===== src/rtl/light_pkg.sv =====
// light_pkg: phase encodings and lamp one-hot patterns shared by the sequencer.
package light_pkg;
  typedef enum logic [1:0] {STANDBY = 2'd0, RED = 2'd1, GREEN = 2'd2, YELLOW = 2'd3} state_t;
  localparam logic [2:0] LAMP_OFF = 3'b000;
  localparam logic [2:0] LAMP_RED = 3'b100;
  localparam logic [2:0] LAMP_YEL = 3'b010;
  localparam logic [2:0] LAMP_GRN = 3'b001;
  function automatic logic [2:0] lamp(input state_t s);
    return s == RED ? LAMP_RED : s == GREEN ? LAMP_GRN : s == YELLOW ? LAMP_YEL : LAMP_OFF;
  endfunction
endpackage


===== src/rtl/sec_tick.sv =====
// sec_tick: one-cycle pulse every TICKS_PER_SEC cycles, restartable via clr.
module sec_tick #(
  parameter int TICKS_PER_SEC = 10000
) (
  input  logic Div_CLK,
  input  logic Rst_n,
  input  logic clr,
  output logic tick,
  output logic half
);
  localparam int W = TICKS_PER_SEC > 1 ? $clog2(TICKS_PER_SEC) : 1;
  logic [W-1:0] cnt;
  assign tick = cnt == W'(TICKS_PER_SEC - 1);
  assign half = cnt < W'(TICKS_PER_SEC / 2);
  always_ff @(posedge Div_CLK) begin
    if (!Rst_n || clr || tick) cnt <= '0;
    else cnt <= cnt + W'(1);
  end
endmodule


===== src/rtl/light_sequencer.sv =====
// light_sequencer: red/green/yellow traffic light with standby blink and pedestrian shortening.
module light_sequencer
  import light_pkg::*;
#(
  parameter int TICKS_PER_SEC = 10000,
  parameter int RED_TIME      = 30,
  parameter int GREEN_TIME    = 25,
  parameter int YELLOW_TIME   = 5,
  parameter int PED_MIN       = 5
) (
  input  logic       Div_CLK,
  input  logic       Rst_n,
  input  logic       run_sw,
  input  logic       ped_req,
  output logic [2:0] light,
  output logic [7:0] remain,
  output logic [1:0] phase
);
  if (RED_TIME < 1 || RED_TIME > 255) begin : g_bad_red
    $error("RED_TIME out of range");
  end
  if (GREEN_TIME < 1 || GREEN_TIME > 255) begin : g_bad_green
    $error("GREEN_TIME out of range");
  end
  if (YELLOW_TIME < 1 || YELLOW_TIME > 255) begin : g_bad_yellow
    $error("YELLOW_TIME out of range");
  end
  if (PED_MIN < 1 || PED_MIN > GREEN_TIME) begin : g_bad_ped
    $error("PED_MIN out of range");
  end
  localparam logic [7:0] R8 = 8'(RED_TIME);
  localparam logic [7:0] G8 = 8'(GREEN_TIME);
  localparam logic [7:0] Y8 = 8'(YELLOW_TIME);
  localparam logic [7:0] P8 = 8'(PED_MIN);
  state_t state, nxt, adv;
  logic tick, half, clr, ped_ok;
  logic [7:0] remain_nxt;
  logic [2:0] light_nxt;
  assign phase = state;
  assign clr = nxt != state;
  sec_tick #(.TICKS_PER_SEC(TICKS_PER_SEC)) u_tick (
    .Div_CLK(Div_CLK),
    .Rst_n  (Rst_n),
    .clr    (clr),
    .tick   (tick),
    .half   (half)
  );
  always_ff @(posedge Div_CLK) begin
    if (!Rst_n) begin
      state  <= STANDBY;
      remain <= 8'd0;
      light  <= LAMP_OFF;
    end else begin
      state  <= nxt;
      remain <= remain_nxt;
      light  <= light_nxt;
    end
  end
  always_comb begin
    adv = state == RED ? GREEN : state == GREEN ? YELLOW : RED;
    nxt = state == STANDBY ? (run_sw ? RED : STANDBY) :
          !run_sw ? STANDBY :
          (tick && remain == 8'd1) ? adv : state;
  end
  // ped shortening needs remain > PED_MIN >= 1, so it never collides with a phase advance
  always_comb begin
    ped_ok = state == GREEN && ped_req && remain > P8;
    remain_nxt = nxt == STANDBY ? 8'd0 :
                 state == STANDBY ? R8 :
                 ped_ok ? P8 :
                 nxt != state ? (nxt == GREEN ? G8 : nxt == YELLOW ? Y8 : R8) :
                 tick ? remain - 8'd1 : remain;
    light_nxt = nxt == STANDBY ? ((state == STANDBY && half) ? LAMP_YEL : LAMP_OFF) : lamp(nxt);
  end
endmodule


===== config.mk =====
export PLATFORM = asap7
export DESIGN_NAME = light_sequencer
export DESIGN_NICKNAME = d
export VERILOG_FILES = /design/src/rtl/light_pkg.sv /design/src/rtl/sec_tick.sv /design/src/rtl/light_sequencer.sv
export SDC_FILE = /design/constraint.sdc
export NUM_CORES = 1
export LEC_CHECK = 0
export BUFFER_PORTS_ARGS = -buffer_cell BUFx2_ASAP7_75t_R
export CORE_MARGIN = 1.2
export CORE_UTILIZATION = 46
export CORNER = BC
export CTS_BUF_LIST = BUFx4_ASAP7_75t_R BUFx8_ASAP7_75t_R
export DETAILED_ROUTE_END_ITERATION = 7
export PLACE_DENSITY = 0.73
export SLEW_MARGIN = 10
export SYNTH_ARGS = -nofsm -noshare
export SYNTH_HDL_FRONTEND = slang
export SYNTH_SLANG_ARGS = --single-unit

===== constraint.sdc =====
# times in ps, capacitances in fF
create_clock -name Div_CLK -period 290 [get_ports Div_CLK]
set_clock_uncertainty 15 [all_clocks]
set_input_delay 72.5 -clock Div_CLK [delete_from_list [all_inputs] [get_ports Div_CLK]]
set_output_delay 72.5 -clock Div_CLK [all_outputs]
set_load 5 [all_outputs]

==> metrics.cfg <==
[detailed_routing]
vias_per_cell = 6.585
drc = 0
drtIter0Drc = 39
wl_um = 384
wl_m2_um = 159
wl_per_cell_um = 1.593
wl_m3_um = 182
dr_total_vias = 1587
ant_nets = 0
dr_wl_m4_um = 34
firstDrtPassIters = 2

[clock_tree]
root_buffer = BUFx4
clk_path_buf_depth = 2
clk_pin_slew_ps = 23
cts_hold_buf = 0
cts_resized = 0
cts_setup_buffers = 0
htreeDepth = 1
numCtsBuffers = 3
clock_latency_ps = 42
clkSinkCount = 27
cts_tree = done

[sta]
rsz0062_at_grt = no
fin_setup_tns_ps = 0
slew_headroom = 0.7612
setup_viol = 0
period_needed_ps = 240.7
period_share = 0.8300
tightest_slew_ps = 76.43
final_max_slew_viol_count = 0
hold_viol = 0
hold_slack_ps = 34.21
max_freq_ghz = 4.155
setup_slack_ps = 49.30

[setup_path]
crit_chain = BUFx3 -> INVx1 -> BUFx2
path_max_fanout = 9
slowest_stage = DFFHQNx1
cp.arrival_ps = 153
cp.required_ps = 203
start_kind = flop
max_stage_delay_ps = 43
crit_type = flop to output port
cp-end-kind = output port

[power]
seqPwrFrac = 0.567
internal_power_uw = 187.4
p_clk_frac = 0.284
leakagePower_nw = 15.62
p_sw_frac = 0.2717
vdd_drop_max_mv = 3.634
p_comb_frac = 0.149
p_per_area_nw_per_um2 = 10100
power.switching_uw = 69.92

[floorplanning]
dieHeight_um = 9.465
chipWidth_um = 9.465
core-area_sq_um = 47.39
rows = 25
boundaryPins = 17
dieArea_sq_um = 89.59
initial_core_util = 0.4846

[final_layout]
fill_cells = 229
postLayoutCellArea_sq_um = 25.47
drive_gt1_frac = 0.3298
post-route-util = 0.5375
multiInputGateArea_sq_um = 13.62
synthToLayoutAreaGrowth_pct = 10.92
seqCellArea_sq_um = 7.873
antenna_cells = 0
nets = 196

[logic_synthesis]
synth_comb_area_leader = simple AND/OR/NAND/NOR gates
synthesis.area_sq_um = 22.96
synth_area_per_cell_sq_um = 0.1297
synthSimpleGateAreaFrac = 0.3486
synth_most_common_cell = DFFHQNx1
async_flop_share = 0
synth_cells = 177
yosys_warnings = 1
synth_compound_area_frac = 0.1390
ys_types = 30
yosys_register_bits = 27
synth_top_cell_by_area = DFFHQNx1
ys_seq_area_frac = 0.3429
synth_nets = 181
ys.flop_type = DFFHQNx1
synthTopCellsByCount = 27 x DFFHQNx1, 18 x AND3x1, 18 x INVx1
synth_fa_ha_area_frac = 0
synth_xor_area_frac = 0.1054
synth_top_cells_by_area = DFFHQNx1 34%, XNOR2x2 7.0%, AND3x1 6.9%, AND2x2 6.1%, NAND2x1 5.7%
yosys.area.top_type_share = 0.3429

[placed_design]
io_buffers = 16
post-place-ws_ps = 29.48
place_congestion = 0.5799
dpl_cell_area_sq_um = 25.08
dpl.hpwl_um = 297.8

[global_route]
grt_max_degree = 17
grt_usage = 0.05560
overflow = 0
grt_pass1_vias = 1477
grt_pass1_wl_um = 659

[flow_run]
maxCapViolations = 0

[run_status]
status = finished clean

[worst_hold_path]
hp-class = flop to flop

==> layout make-up <==
class | count | share of cell area
clock inverters | 1 | 0.003434
flip-flops and latches | 27 | 0.3091
multi-input cells | 124 | 0.5346
repair buffers | 18 | 0.05266
inverters | 18 | 0.03091
clock buffers | 3 | 0.01202
well taps | 50 | 0.05724
==> power by group through the flow <==
stage	Sequential (mW)	Combinational, mW	Clock, mW
after CTS	0.146	0.0384	0.0738
after global placement	0.151	0.0380	0
final	0.146	0.0385	0.0731
after global routing	0.146	0.0400	0.0769
after detailed placement	0.151	0.0382	0
after floorplan	0.151	0.0334	0
==> final timing paths <==
check,from,end,slack [ps],depth (start not counted)
worst max-delay path,phase[1],phase[1],49,3
worst min register to register,u_tick.cnt[3],u_tick.cnt[3],34,2
worst max register to register,u_tick.cnt[0],u_tick.cnt[8],50,5
worst min-delay path,u_tick.cnt[3],u_tick.cnt[3],34,2
==> routing by layer <==
metal | GRT usage | share of wire | up-vias
M7 | 0 | 0 | -
M1 | - | - | 638
M5 | 0.007652 | 0.021 | 0
M4 | 0.01977 | 0.089 | 11
M3 | 0.1069 | 0.47 | 74
M6 | 0 | 0 | 0
M2 | 0.1342 | 0.41 | 864
==> sequential cells by signal (all words and copies together), names as in the netlist <==
register / count
remain: 8
light: 3
u_tick.cnt: 14
phase: 2
==> metrics by stage <==
| stage | power (mW) | instances |
|---|---|---|
| 2_1_floorplan | 0.1839 | 177 |
| 3_3_place_gp | 0.1893 | 237 |
| 3_5_place_dp | 0.1896 | 237 |
| 4_1_cts | 0.2579 | 241 |
| 5_1_grt | 0.2629 | 241 |
| 6_report | 0.2574 | 241 |
==> cells in the final DEF, fill, tap and decap left out, types with 6 or more instances in the layout <==
| cell type | synthesis | routed |
|---|---|---|
| DFFHQNx1 | 27 | 27 |
| INVx1 | 18 | 18 |
| AND3x1 | 18 | 18 |
| AND2x2 | 16 | 16 |
| BUFx2 | 5 | 16 |
| NAND2x1 | 15 | 15 |
| XNOR2x2 | 10 | 10 |
| OR3x1 | 8 | 8 |
| OR4x1 | 6 | 6 |
==> worst max-delay path, delay by kind of cell, from the launching register on <==
kind,cells,cell delay [ps]
buf+inv,3,69
flops,1,43
==> cells by family after synthesis <==
| family | after synthesis |
|---|---|
| AO/OA/AOI/OAI | 25 |
| XOR/XNOR | 15 |
| buffers and inverters | 26 |
| flip-flops | 27 |
| AND/OR/NAND/NOR | 84 |
No activity file was read; power rests on OpenSTA's default activity.
